$ cat src/rtl/mod_reconstruct.sv
// Rebuilds a dividend from quotient, divisor and remainder (q*y + r) using a
// W-iteration shift-and-add datapath with a start/busy/done handshake.
module mod_reconstruct #(
   parameter int W = 16
) (
   input  logic         clk,
   input  logic         rst_n,
   input  logic         start,
   input  logic [W-1:0] q,
   input  logic [W-1:0] y,
   input  logic [W-1:0] r,
   output logic         busy,
   output logic         done,
   output logic [W-1:0] out,
   output logic [W-1:0] out_hi,
   output logic         ovf,
   output logic         rem_err
);

   localparam int CW = (W > 1) ? $clog2(W) : 1;

   typedef enum logic [1:0] {
      IDLE = 2'd0,
      RUN  = 2'd1,
      DONE = 2'd2
   } state_t;

   state_t           state_q, state_d;
   logic [2*W-1:0]   acc_q, acc_d;
   logic [2*W-1:0]   mcand_q, mcand_d;
   logic [W-1:0]     mreg_q, mreg_d;
   logic [CW-1:0]    count_q, count_d;
   logic             rem_lat_q, rem_lat_d;
   logic [W-1:0]     out_q, out_d;
   logic [W-1:0]     out_hi_q, out_hi_d;
   logic             ovf_q, ovf_d;
   logic             rem_err_q, rem_err_d;
   logic             done_q, done_d;

   always_ff @(posedge clk or negedge rst_n) begin
      if (!rst_n) begin
         state_q   <= IDLE;
         acc_q     <= '0;
         mcand_q   <= '0;
         mreg_q    <= '0;
         count_q   <= '0;
         rem_lat_q <= 1'b0;
         out_q     <= '0;
         out_hi_q  <= '0;
         ovf_q     <= 1'b0;
         rem_err_q <= 1'b0;
         done_q    <= 1'b0;
      end else begin
         state_q   <= state_d;
         acc_q     <= acc_d;
         mcand_q   <= mcand_d;
         mreg_q    <= mreg_d;
         count_q   <= count_d;
         rem_lat_q <= rem_lat_d;
         out_q     <= out_d;
         out_hi_q  <= out_hi_d;
         ovf_q     <= ovf_d;
         rem_err_q <= rem_err_d;
         done_q    <= done_d;
      end
   end

   always_comb begin
      state_d   = state_q;
      acc_d     = acc_q;
      mcand_d   = mcand_q;
      mreg_d    = mreg_q;
      count_d   = count_q;
      rem_lat_d = rem_lat_q;
      out_d     = out_q;
      out_hi_d  = out_hi_q;
      ovf_d     = ovf_q;
      rem_err_d = rem_err_q;
      done_d    = 1'b0;

      case (state_q)
         IDLE: begin
            if (start) begin
               mreg_d    = q;
               mcand_d   = {{W{1'b0}}, y};
               acc_d     = {{W{1'b0}}, r};
               // A zero divisor is flagged upstream, so it never counts as a bad remainder.
               rem_lat_d = (y != '0) && (r >= y);
               count_d   = '0;
               state_d   = RUN;
            end
         end
         RUN: begin
            if (mreg_q[0]) begin
               acc_d = acc_q + mcand_q;
            end
            mcand_d = mcand_q << 1;
            mreg_d  = mreg_q >> 1;
            count_d = count_q + 1'b1;
            // Always W iterations, even once the multiplier has run out of ones.
            if (count_q == CW'(W - 1)) begin
               state_d = DONE;
            end
         end
         DONE: begin
            out_d     = acc_q[W-1:0];
            out_hi_d  = acc_q[2*W-1:W];
            ovf_d     = |acc_q[2*W-1:W];
            rem_err_d = rem_lat_q;
            done_d    = 1'b1;
            state_d   = IDLE;
         end
         default: begin
            state_d = IDLE;
         end
      endcase
   end

   assign busy    = (state_q != IDLE);
   assign done    = done_q;
   assign out     = out_q;
   assign out_hi  = out_hi_q;
   assign ovf     = ovf_q;
   assign rem_err = rem_err_q;

endmodule

$ cat config.mk
export PLATFORM = ihp-sg13g2
export DESIGN_NAME = mod_reconstruct
export DESIGN_NICKNAME = d
export VERILOG_FILES = /design/src/rtl/mod_reconstruct.sv
export SDC_FILE = /design/constraint.sdc
export NUM_CORES = 1
export LEC_CHECK = 0
export BUFFER_PORTS_ARGS = -buffer_cell sg13g2_buf_2
export CORE_MARGIN = 22
export CORE_UTILIZATION = 60
export CTS_BUF_LIST = sg13g2_buf_2 sg13g2_buf_4 sg13g2_buf_8
export CTS_CLUSTER_SIZE = 5
export DETAILED_ROUTE_END_ITERATION = 8
export GPL_ROUTABILITY_DRIVEN = 0
export HOLD_SLACK_MARGIN = 0.1
export PLACE_DENSITY_LB_ADDON = 0.05
export SLEW_MARGIN = 10
export SYNTH_ARGS = -nofsm -noshare
export SYNTH_HDL_FRONTEND = slang
export SYNTH_SLANG_ARGS = --single-unit
$ cat constraint.sdc
create_clock -name clk -period 2.43 [get_ports clk]
set_input_delay 0.243 -clock clk [delete_from_list [all_inputs] [get_ports clk]]
set_output_delay 0.243 -clock clk [all_outputs]
set_load 0.005 [all_outputs]
* Word level (Yosys, flattened, before mapping)
Cells that the tools add are included.
** Word-level totals
- Word-level logic and storage cells :: 43
- Bits of input ports :: 51
- Output and inout port bits :: 36
- Bits in registers :: 122
** Operators by class
- Equal/unequal tests :: 6
- Magnitude comparators :: 1
- Reductions and logical operators :: 10
- Add/sub/neg operators :: 2
- Multiplexer cells :: 13
** Operator list (number)
- $pmux 32 s2 :: 2
- $mux 32 :: 3
- $add 32x32->32 :: 1
- $pmux 16 s2 :: 1
- $ge 16x16->1 :: 1
- $mux 16 :: 1
- $reduce_bool 16->1 :: 1
- $reduce_or 16->1 :: 1
- $pmux 4 s2 :: 1
- $ne 2x2->1 const B :: 3
- $reduce_and 2->1 :: 3
- $add 4x1->4 const B :: 1
- $eq 4x4->1 const B :: 1
- $mux 2 :: 2
- $mux 4 :: 1
- $pmux 2 s2 :: 1
- $reduce_bool 2->1 :: 2
- $reduce_and 3->1 :: 1
- $eq 2x1->1 const B :: 1
- $eq 2x2->1 const B :: 1
- $logic_not 2->1 :: 1
- $logic_and 1x1->1 :: 1
- $mux 1 :: 1

* Depth between registers and ports, before layout
Gate-level depths: netlist of run 1.
- Word-level depth :: 3
- Gate-level depth with buffers :: 14

* Least setup slack after synthesis of run 1
No wires, ideal clock.
- Path kind :: register to register
- Start point :: register acc_q[1]
- End point :: register acc_q[21]
- Clock period less this slack :: 1.931 ns
- Library setup time :: 0.127 ns
- Data arrival time :: 1.804 ns
- Cell stages (with the launch flop) :: 15
- Path slack :: 0.499 ns
- Required time :: 2.303 ns
- Cell sequence :: dfrbpq_1 buf_8 a22oi_1 nor3_2 or3_1 a221oi_1 o21ai_1 buf_4 o21ai_1 a21oi_2 or3_1 buf_4 and2_1 mux4_1 a22oi_1
** On the way
- Word-level cells in the longest chain between the ends :: 3
** Ends and longest elaborated chain
- from (decl) :: line 29 : logic [2*W-1:0] acc_q, acc_d;
- from (signal assigned) :: line 43 : acc_q <= '0;
- from (signal assigned) :: line 55 : acc_q <= acc_d;
- $add 32x32->32 :: line 95 : acc_d = acc_q + mcand_q;
- $mux 32 :: line 94 : if (mreg_q[0]) begin
- $pmux 32 s2 :: line 81 : case (state_q)
No other way between the ends. The select of a mux whose other input is x is not followed.
A chain may end at the register's enable or synchronous reset.

* Worst setup path in the final report of run 1
- Start point :: register mcand_q[2]
- End point :: register acc_q[21]
** On the way
- Word-level cells in the longest chain between the ends :: 3
** Ends and longest elaborated chain
- from (decl) :: line 30 : logic [2*W-1:0] mcand_q, mcand_d;
- from (signal assigned) :: line 56 : mcand_q <= mcand_d;
- $add 32x32->32 :: line 95
- $mux 32 :: line 94
- $pmux 32 s2 :: line 81
No other way between the ends. The select of a mux whose other input is x is not followed.

==> impl_summary.txt, run 1 <==
----------------------------------------------------
[Global routing]
  Number of global-route vias before repair ... slightly above 7000
  Pin count of the biggest net entering global routing ... 17
  Remaining global-route overflow ... 0
  Metal2 capacity usage during global routing ... between 20% and 30%
  GR Util All Layers ... under 10%
  Grt Metal3 use ... roughly 16%
  Antenna violations before repair ... 0
  Global routing Metal4 resource utilization ... 0%
  Global-route wire length before repair ... ~44 mm
  GRT Max-Usage Layer ... Metal2

[CTS]
  Number of buffers inserted during clock tree synthesis ... between 40 and 50
  TritonCTS clock tree ... done
  Clock tree buffer depth ... 3
  Number of sinks on the clock net ... 122
  Clock slew at reported path FFs ... approximately 0.020 ns
  Clock latency on the worst-skew pair ... roughly 0.30 ns
  Number of levels in the clock H-tree ... 5
  Number of gates given a new drive strength after cts ... 0
  Clock Tree Root ... buf_8

[Min path]
  Worst Min Path Start ... y[0]
  Cell depth of the worst min-delay path ... 3
  Hold WC Path Type ... input port to flip-flop

[Worst setup path]
  Critical-path maximum fanout ... 8
  Setup crit start kind ... flip-flop
  Startpoint of the worst setup timing path ... mcand_q[2]$_DFFE_PN0P_
  Critical path arrival ... ~2.3 ns
  Depth of the worst register-to-register path ... 12
  Origin of the critical flop-to-flop path ... mcand_q[2]$_DFFE_PN0P_
  CP Data Required Time ... around 2.6 ns
  CP Capture Type ... flip-flop
  Critical path class ... flip-flop to flip-flop
  Slack of the worst reg-to-reg path ... about 0.34 ns

[Die]
  Io pins ... 87
  Die X ... between 150 and 200 microns
  Initial standard-cell utilization of the core ... roughly three fifths
  Core outline area ... around 23000 sq um
  Inserted tap cell count ... 0
  Die outline area ... a little under 40000 sq um
  Vert. Die Dim ... around 200 microns
  Standard-cell row count ... 40

[Run status]
  Violations in the final reports ... fanout limit
  Outcome ... finished with violations

[Synth]
  Yosys warning count ... 1
  Fraction of the mapped netlist area in simple logic gates ... approximately 21%
  Combinational family with the most area after synthesis ... compound AO/OA/AOI/OAI gates
  Top cells by area, synth ... dfrbpq_1, o21ai_1, nand2_1
  Net count after synthesis ... 1046
  Share of cell area taken by muxes after synthesis ... between 2 and 2.5%
  Compound-cell area share of the yosys netlist ... about a fifth
  Number of distinct library cells after synthesis ... 34
  Parity-gate share of the synthesized area counting xor and xnor cells ... roughly 4.3%
  Yosys top cell area share ... 42.6%
  Proportion of synthesized chip area in sequential cells ... 42.6%
  Number of cells produced by synthesis ... roughly 1000
  Mean post-synth cell area ... 14.1 sq um
  Flip-flop cell with the highest count after synthesis ... dfrbpq_1
  Netlist area before placement ... approximately 14000 sq um
  Cell taking the most area after synthesis ... dfrbpq_1
  Number of flip-flops and latches in the synthesized netlist ... roughly 120

[Power and ir drop]
  Max VDD drop ... approximately 9 mV
  Power density over cell area ... around 620 nW/um^2
  Static power due to leakage ... approximately 540 nW

[Detailed routing]
  Residual DRC ... 0
  Initial DRC Count ... about 340
  Drt first pass iters ... 4
  Detailed-route wire length per cell ... approximately 24 microns
  DR vias ... between 7000 and 8000
  Overall routed net length ... roughly 27 mm
  Final antenna-violating net count ... 0
  Post-DR vias/cell ... 6.37

[STA]
  Hold violation count in the final report ... 0
  Min Tclk post-route ... around 2.1 ns
  Slew at the pin closest to its max-slew limit ... ~0.4 ns
  Post-Route Setup TNS ... 0 ns
  Number of max-fanout violations in the final report ... 1
  Final count of pins violating max slew ... 0
  Upper clock frequency limit ... between 0.4 and 0.5 GHz
  Tcrit/Tclk final ... 86.1%
  Least setup slack across all paths after layout ... 0.338 ns
  Final setup violation count ... 0
  Unrepaired setup endpoints after global routing ... false
  Worst clock skew ... between 0.005 and 0.006 ns
  Relative slew margins ... 84.1%

[Placed design]
  Setup slack after placement ... approximately 0.22 ns
  Cell count after placement ... roughly 1100
  Placed Instance Area ... ~15000 sq um
  Post-DP HPWL ... between 20 and 25 mm
  Count of input and output buffers ... 86

[Final layout]
  Post-route cell area ... about 16000 sq um
  Most common cell after layout, fill and taps aside ... o21ai_1
  Most frequent cells in the layout ... o21ai_1, dfrbpq_1, nand2_1, buf_1, buf_2
  Util after Layout ... between 60% and 70%
  Proportion of layout cells with a drive suffix above 1 ... 12.4%
  Layout net count ... around 1200
  Filler Cells Inserted ... around 1200
  Non-filler instance count after layout ... roughly 1100
  Area added between synthesis and finish ... 13.0%
  Ant. Diodes ... 0

[Job]
  Max Cap Viol ... 0

----------------------------------------------------
power breakdown:
part	switching, mW	total (mW)	internal, mW
registers	0.523	4.31	3.78
clock network	0.688	2.17	1.48
logic	1.98	3.33	1.35
total	3.19	9.80	6.61
layout make-up:
type	count	area (sq um)	share of cell area [%]
Clock buffer	49	1160	7.29
Sequential cell	122	5980	37.7
Inverter	80	435	2.75
Clock inverter	6	32.7	0.206
Multi-Input combinational cell	695	6770	42.7
Timing Repair Buffer	181	1480	9.35
kinds of logic after synthesis:
| group | after synthesis |
|---|---|
| flops | 122 |
| mux | 18 |
| simple gates | 339 |
| xor+xnor | 42 |
| compound gates | 296 |
| buf+inv | 178 |
per-layer routing:
layer	part of all wire, %	wire length, microns
Metal2	51	13900
Metal3	46	12700
Metal4	3.0	816
Metal5	0.029	8
synth_stat cells (14+ instances only):
cell type	count
nor3_1	20
inv_1	80
dfrbpq_1	122
nor4_1	14
nand4_1	14
nand3_1	43
mux2_1	17
o21ai_1	146
a221oi_1	14
nand2_1	103
xnor2_1	35
nor2_1	72
nor2b_1	27
buf_1	74
a22oi_1	60
a21oi_1	62
metrics by stage:
stage / total power [mW] / hold WS, ns
finish: 9.80 / 0.155
global route: 10.4 / 0.139
CTS: 9.78 / 0.136
detailed placement: 7.60 / 0.275
global placement: 7.54 / 0.270
floorplan: 6.83 / 0.262
registers in the layout, summed over array words and instances (netlist names):
signal and cells:
done 1, mreg_q 16, count_q 4, state_q 2
acc_q 32, rem_lat_q 1, out 16, mcand_q 32
out_hi 16, rem_err 1, ovf 1
worst paths after layout:
kind / end
hold reg to reg: out[11]$_DFFE_PN0P_
hold / removal: mcand_q[0]$_DFFE_PN0P_
min in group asynchronous: mreg_q[9]$_DFFE_PN0P_
setup reg to reg: acc_q[21]$_DFFE_PN0P_
max in group asynchronous: acc_q[1]$_DFFE_PN0P_
setup / recovery: acc_q[21]$_DFFE_PN0P_
repair_timing:
action | CTS | global route
setup buffers | 0 | 1
endpoints found under the hold margin | 1 | 0
hold buffers | 1 | 0
endpoints found under the setup margin | 0 | 1
worst max-delay path, cell delays in order (launching register included):
cell and delay [ns]:
dfrbpq_1 0.23, o21ai_1 0.14, a221oi_1 0.08, or3_1 0.21, a221oi_1 0.17, buf_2 0.14
o21ai_1 0.10, o21ai_1 0.23, a21oi_2 0.12, or3_1 0.19, and2_1 0.09, mux4_1 0.18
a22oi_1 0.08
(Power assumes the default switching activity.)
==> run 2, diff against run 1 <==
Settings changed: ABC_AREA from default to 1, GPL_ROUTABILITY_DRIVEN 0 to default.
==> run 2 against run 1 <==
The flow still finishes with violations (fanout limit); clock skew increased by 0.013 ns; highest routed layer unchanged; area after synthesis decreased by 13%; critical endpoint is now acc_q[17]$_DFFE_PN0P_; clock power about the same; combinational power about the same.
==> impl_summary.txt, run 2 <==
----------------------------------------------------
[Job]
  Max Cap Viol ... 0 (unchanged)

[Global routing]
  Antenna violations before repair ... 0 (unchanged)
  Pin count of the biggest net entering global routing ... 17 (unchanged)
  Number of global-route vias before repair ... 6235 (-13%)
  GR Util All Layers ... 9.88% (+0.33 points)
  Remaining global-route overflow ... 0 (unchanged)
  Global-route wire length before repair ... 39.5 mm (-10%)

[Synth]
  Yosys warning count ... 1 (unchanged)
  Number of flip-flops and latches in the synthesized netlist ... 122 (unchanged)
  Leading cell type by number of instances after synthesis ... inv_1
  Cell taking the most area after synthesis ... dfrbpq_1
  Flip-flop cell with the highest count after synthesis ... dfrbpq_1
  Proportion of synthesized chip area in sequential cells ... 49.2% (+6.6 points)
  Net count after synthesis ... 913 (-13%)
  Top cells by instance count after synthesis ... inv_1, nand2_1, dfrbpq_1
  Number of cells produced by synthesis ... 862 (-13%)
  Mean post-synth cell area ... 14.1 sq um (-0.15%)
  Number of distinct library cells after synthesis ... 24 (-29%)
  Netlist area before placement ... 12100 sq um (-13%)
  Yosys top cell area share ... 49.2% (+6.6 points)
  Top cells by area, synth ... dfrbpq_1, o21ai_1, nand2_1

[Detailed routing]
  Drt first pass iters ... 5 (+1)
  Routed Metal3 length ... 11.0 mm (-14%)
  Overall routed net length ... 25.5 mm (-6.9%)
  DR vias ... 6342 (-12%)
  Residual DRC ... 0 (unchanged)
  Post-DR vias/cell ... 6.01 (-5.8%)
  Final antenna-violating net count ... 0 (unchanged)
  Highest metal layer with signal wires ... Metal5
  Post-route Metal2 wirelength ... 13.6 mm (-2.2%)
  Routed Metal4 length ... 957 microns (+17%)
  Initial DRC Count ... 372 (+10%)
  Detailed-route wire length per cell ... 24.1 microns (-0.13%)

[Min path]
  Hold WC Path Type ... input port to flip-flop
  Worst Min Path Start ... q[14]

[Worst setup path]
  Startpoint of the worst setup timing path ... mcand_q[0]$_DFFE_PN0P_
  Critical path class ... flip-flop to flip-flop
  Largest stage delay, worst path ... 0.18 ns (-0.05 ns)
  Worst Path Buf+Inv ... 9 (+8)
  Origin of the critical flop-to-flop path ... mcand_q[0]$_DFFE_PN0P_
  Critical-path maximum fanout ... 3 (-5)
  Setup crit start kind ... flip-flop
  Critical path arrival ... 2.55 ns (+0.29 ns)
  Category of cells accounting for the largest share of critical-path delay ... simple AND/OR/NAND/NOR gates
  CP Data Required Time ... 2.60 ns (about the same)
  CP Capture Type ... flip-flop
  Top cell by count, worst path ... nand2_2
  Slowest-stage cell, CP ... dfrbpq_2

[Power and ir drop]
  Final Total Pwr ... 9.74 mW (-0.61%)
  Power density over cell area ... 670 nW/um^2 (+8.4%)
  Max VDD drop ... 13.8 mV (+49%)
  Static power due to leakage ... 438 nW (-20%)

[Die]
  Die outline area ... 34700 sq um (-11%)
  Standard-cell row count ... 37 (-7.5%)
  Inserted tap cell count ... 0 (unchanged)
  Vert. Die Dim ... 186 microns (-5.4%)
  Initial standard-cell utilization of the core ... 61.1% (+0.29 points)
  Die X ... 186 microns (-5.4%)
  Io pins ... 87 (unchanged)
  Core outline area ... 19900 sq um (-14%)

[Final layout]
  Ant. Diodes ... 0 (unchanged)
  Util after Layout ... 73.2% (+4.5 points)
  Most common cell after layout, fill and taps aside ... inv_1
  Non-filler instance count after layout ... 1056 (-6.8%)
  Largest registers ranked by flip-flop count ... acc_q: 32 flops, mcand_q: 32 flops
  Filler Cells Inserted ... 901 (-22%)
  Most frequent cells in the layout ... inv_1, nand2_1, o21ai_1, dfrbpq_1, nor2_1
  Layout net count ... 1103 (-6.5%)
  Proportion of layout cells with a drive suffix above 1 ... 17.8% (+5.4 points)
  Area added between synthesis and finish ... 19.7%

[STA]
  Worst clock skew ... 0.0184 ns (+0.0128 ns)
  Unrepaired setup endpoints after global routing ... true
  Relative slew margins ... 79.7% (-4.4 points)
  Final count of pins violating max slew ... 0 (unchanged)
  Post-Route Setup TNS ... 0 ns (unchanged)
  Tcrit/Tclk final ... 97.9% (+12 points)
  Final setup violation count ... 0 (unchanged)
  Hold violation count in the final report ... 0 (unchanged)
  Min Tclk post-route ... 2.38 ns (+0.286 ns)
  Upper clock frequency limit ... 0.421 GHz (-12%)
  Number of max-fanout violations in the final report ... 1 (unchanged)
  Least setup slack across all paths after layout ... 0.0521 ns (-0.286 ns)
  Slew at the pin closest to its max-slew limit ... 0.509 ns (+0.109 ns)

[CTS]
  Clock latency on the worst-skew pair ... 0.31 ns (about the same)
  Number of sinks on the clock net ... 122 (unchanged)
  TritonCTS clock tree ... done
  Clock Tree Root ... buf_8
  Clock tree buffer depth ... 3 (unchanged)
  Number of levels in the clock H-tree ... 5 (unchanged)
  Clock slew at reported path FFs ... 0.02 ns (about the same)
  Number of buffers inserted during clock tree synthesis ... 49 (unchanged)
  Count of hold-fix buffers inserted at cts ... 0 (-1)

[Placed design]
  Placer congestion estimate ... between 0.5 and 0.6
  Cell count after placement ... 979 (-9.0%)
  Post-DP HPWL ... 19.0 mm (-10%)
  Count of input and output buffers ... 86 (unchanged)
  Setup slack after placement ... 0.0845 ns (-0.140 ns)

[Run status]
  Violations in the final reports ... fanout limit
  Outcome ... finished with violations

----------------------------------------------------
## run 2: metal layers
layer | up-vias | global-route usage [%]
Metal5 | - | 0
Metal4 | 2 | 0
Metal3 | 205 | 15.5
Metal2 | 2860 | 25.2
Metal1 | 3275 | -
## run 2: worst paths after layout
path / depth (start not counted) / slack, ns / to
max reg2reg: 28 / 0.05 / acc_q[17]$_DFFE_PN0P_
max: 28 / 0.05 / acc_q[17]$_DFFE_PN0P_
max in group asynchronous: 4 / 1.43 / mcand_q[14]$_DFFE_PN0P_
min in group asynchronous: 1 / 0.16 / out[7]$_DFFE_PN0P_
min reg2reg: 2 / 0.30 / out[10]$_DFFE_PN0P_
min: 3 / 0.13 / mreg_q[14]$_DFFE_PN0P_
## run 2: area by class of cell
| class | instances | area [sq um] | share of cell area (%) |
|---|---|---|---|
| clock inverters | 6 | 32.7 | 0.225 |
| inverters | 136 | 742 | 5.10 |
| flip-flops and latches | 122 | 5980 | 41.2 |
| repair buffers | 172 | 1410 | 9.70 |
| clock buffers | 49 | 1160 | 7.95 |
| multi-input cells | 571 | 5210 | 35.9 |
## run 2: through the flow
step | hold slack, ns | cell area, sq um
after floorplan | 0.265 | 12100
after global placement | 0.278 | 13200
after detailed placement | 0.293 | 13200
after CTS | 0.109 | 14300
after global routing | 0.116 | 14500
final | 0.126 | 14500
## run 2: worst min-delay path, cell delays in order
cell and delay, ns:
buf_2 0.06, inv_1 0.03, o21ai_1 0.06
## run 2: logic make-up after synthesis
logic type | after synthesis | share of synthesized area, %
multiplexers | 9 | 1.35
buffers and inverters | 169 | 8.08
AND/OR/NAND/NOR | 307 | 20.4
AO/OA/AOI/OAI | 226 | 17.4
XOR/XNOR | 29 | 3.47
flip-flops | 122 | 49.2
## run 2: what timing repair did
item	CTS	global route
endpoints found under the setup margin	0	5
gates resized for setup	0	12
setup buffers	0	22
## run 2: where the power goes
group	switching (mW)	total (mW)	internal, mW
clock network	0.698	2.18	1.48
registers	0.346	4.22	3.88
logic	2.06	3.34	1.28
==> run 3, diff against run 2 <==
Settings changed: ABC_CLOCK_PERIOD_IN_PS from default to 2430, CORE_UTILIZATION 60 to 38.
==> run 3 against run 2 <==
The run still ends with fanout limit unresolved; sequential power hardly changed; core utilization is 27 points lower; global-route usage is 2.6 points lower; combinational power hardly changed; largest cell class unchanged.
==> impl_summary.txt, run 3 (synthesis results as in run 2) <==
----------------------------------------------------
[Job]
  Max Cap Viol ... 0 (unchanged)

[Worst setup path]
  Slowest-stage cell, CP ... dfrbpq_2
  Origin of the critical flop-to-flop path ... mcand_q[0]$_DFFE_PN0P_
  Critical path arrival ... 2.59 ns (+0.04 ns)
  Slack of the worst reg-to-reg path ... 0.02 ns (-0.03 ns)
  Depth of the worst register-to-register path ... 31 (+11%)
  Startpoint of the worst setup timing path ... mcand_q[0]$_DFFE_PN0P_
  Top cell by count, worst path ... buf_1
  Critical path class ... flip-flop to flip-flop
  Largest stage delay, worst path ... 0.18 ns (about the same)
  Setup crit start kind ... flip-flop
  Reg-to-Reg End ... acc_q[5]$_DFFE_PN0P_
  CP Capture Type ... flip-flop
  CP Data Required Time ... 2.61 ns (about the same)
  Crit path to ... acc_q[5]$_DFFE_PN0P_
  Critical-path maximum fanout ... 2 (-1)

[STA]
  Final count of pins violating max slew ... 0 (unchanged)
  Min Tclk post-route ... 2.41 ns (+0.0277 ns)
  Worst hold slack after final layout ... 0.138 ns (+0.0121 ns)
  Upper clock frequency limit ... 0.416 GHz (-1.2%)
  Worst clock skew ... 0.00499 ns (-0.0134 ns)
  Final setup violation count ... 0 (unchanged)
  Tcrit/Tclk final ... 99.0% (+1.1 points)
  Number of max-fanout violations in the final report ... 1 (unchanged)
  Slew at the pin closest to its max-slew limit ... 0.428 ns (-0.0811 ns)
  Unrepaired setup endpoints after global routing ... true
  Relative slew margins ... 82.9% (+3.2 points)
  Post-Route Setup TNS ... 0 ns (unchanged)
  Hold violation count in the final report ... 0 (unchanged)

[Final layout]
  Layout net count ... 1127 (+2.2%)
  Ant. Diodes ... 0 (unchanged)
  Proportion of layout cells with a drive suffix above 1 ... 16.9% (-0.95 points)
  Most frequent cells in the layout ... inv_1, nand2_1, o21ai_1, dfrbpq_1, buf_1
  Area added between synthesis and finish ... 21.5%
  Filler Cells Inserted ... 1959 (+120%)
  Non-filler instance count after layout ... 1080 (+2.3%)
  Most common cell after layout, fill and taps aside ... inv_1
  Post-route cell area ... 14800 sq um (+1.5%)
  Largest registers ranked by flip-flop count ... acc_q: 32 flops, mcand_q: 32 flops

[Global routing]
  Number of global-route vias before repair ... 6349 (+1.8%)
  Antenna violations before repair ... 0 (unchanged)
  Remaining global-route overflow ... 0 (unchanged)
  GR Util All Layers ... 7.25% (-2.6 points)
  Global-route wire length before repair ... 40.9 mm (+3.6%)
  Pin count of the biggest net entering global routing ... 17 (unchanged)

[CTS]
  Clock slew at reported path FFs ... 0.03 ns (about the same)
  Number of buffers inserted during clock tree synthesis ... 49 (unchanged)
  Clock tree buffer depth ... 3 (unchanged)
  Number of levels in the clock H-tree ... 5 (unchanged)
  Clock Tree Root ... buf_8
  TritonCTS clock tree ... done
  Number of sinks on the clock net ... 122 (unchanged)
  Clock latency on the worst-skew pair ... 0.30 ns (about the same)

[Placed design]
  Placed Instance Area ... 13200 sq um (+0.14%)
  Count of input and output buffers ... 86 (unchanged)
  Cell count after placement ... 982 (+0.31%)
  Placer congestion estimate ... 0.510 (-2.0%)
  Post-DP HPWL ... 20.3 mm (+6.6%)

[Detailed routing]
  Routed Metal3 length ... 12.0 mm (+9.1%)
  DR vias ... 6128 (-3.4%)
  Initial DRC Count ... 232 (-38%)
  Residual DRC ... 0 (unchanged)
  Post-route Metal2 wirelength ... 13.9 mm (+2.5%)
  Overall routed net length ... 26.4 mm (+3.5%)
  Detailed-route wire length per cell ... 24.4 microns (+1.2%)
  Post-DR vias/cell ... 5.67 (-5.5%)
  Routed Metal4 length ... 502 microns (-48%)
  Drt first pass iters ... 4 (-1)
  Final antenna-violating net count ... 0 (unchanged)

[Power and ir drop]
  Final Total Pwr ... 9.76 mW (+0.24%)
  Power density over cell area ... 662 nW/um^2 (-1.3%)
  Max VDD drop ... 25.2 mV (+82%)
  Static power due to leakage ... 1140 nW (+160%)

[Run status]
  Violations in the final reports ... fanout limit
  Outcome ... finished with violations

[Die]
  Vert. Die Dim ... 223 microns (+20%)
  Initial standard-cell utilization of the core ... 38.3% (-23 points)
  Io pins ... 87 (unchanged)
  Inserted tap cell count ... 0 (unchanged)
  Die outline area ... 49600 sq um (+43%)
  Core outline area ... 31700 sq um (+60%)
  Standard-cell row count ... 47 (+27%)
  Die X ... 223 microns (+20%)

[Min path]
  Hold WC Path Type ... input port to flip-flop

----------------------------------------------------
-- run 3: worst min path at each step --
stage / from / endpoint / cells after the start / slack (ns)
after floorplan: count_q[2]$_DFFE_PN0P_ / count_q[2]$_DFFE_PN0P_ / 1 / 0.26
after global placement: count_q[2]$_DFFE_PN0P_ / count_q[2]$_DFFE_PN0P_ / 1 / 0.28
after detailed placement: out_hi[13]$_DFFE_PN0P_ / out_hi[13]$_DFFE_PN0P_ / 2 / 0.29
after CTS: q[10] / mreg_q[10]$_DFFE_PN0P_ / 3 / 0.10
after global routing: q[3] / mreg_q[3]$_DFFE_PN0P_ / 3 / 0.12
final: q[10] / mreg_q[10]$_DFFE_PN0P_ / 3 / 0.14
-- run 3: power breakdown --
group	total [mW]	internal [mW]	switching, mW
logic	3.37	1.35	2.03
registers	4.21	3.88	0.329
clock network	2.18	1.48	0.702
total	9.76	6.70	3.06
-- run 3: timing repair --
| item | 4_1_cts | 5_1_grt |
|---|---|---|
| setup endpoints to repair | 0 | 5 |
| endpoints found under the hold margin | 7 | 0 |
| resized for setup | 0 | 8 |
| hold buffers | 7 | 0 |
| setup buffers | 0 | 36 |
-- run 3: critical path, delay by kind of cell, from the launching register on --
kind,cells,cell delay [ns]
AOI/OAI and AO/OA,3,0.29
buffers and inverters,21,1.36
and+or+nand+nor,6,0.32
DFF,1,0.18
xor gates and xnor gates,1,0.10
-- run 3: final cells by class --
type / instances / area, sq um / share of cell area, %
clock buffer: 49 / 1160 / 7.83
sequential: 122 / 5980 / 40.6
clock inverter: 6 / 32.7 / 0.221
multi-input combinational: 571 / 5200 / 35.2
inverter: 136 / 742 / 5.03
timing repair buffer: 196 / 1640 / 11.1
-- run 3: through the flow --
step / util, % / setup WS [ns]
final: 46.5 / 0.0244
after global routing: 46.5 / -0.150
after CTS: 45.6 / 0.0406
after detailed placement: 41.5 / 0.0857
after global placement: 41.5 / 0.109
after floorplan: - / 0.348
-- run 3: per-layer routing --
layer	GRT usage (%)	share of wire (%)	vias to the layer above
Metal5	0	0	-
Metal4	0.0181	1.9	0
Metal3	12.0	45	90
Metal2	17.6	53	2712
Metal1	-	-	3326
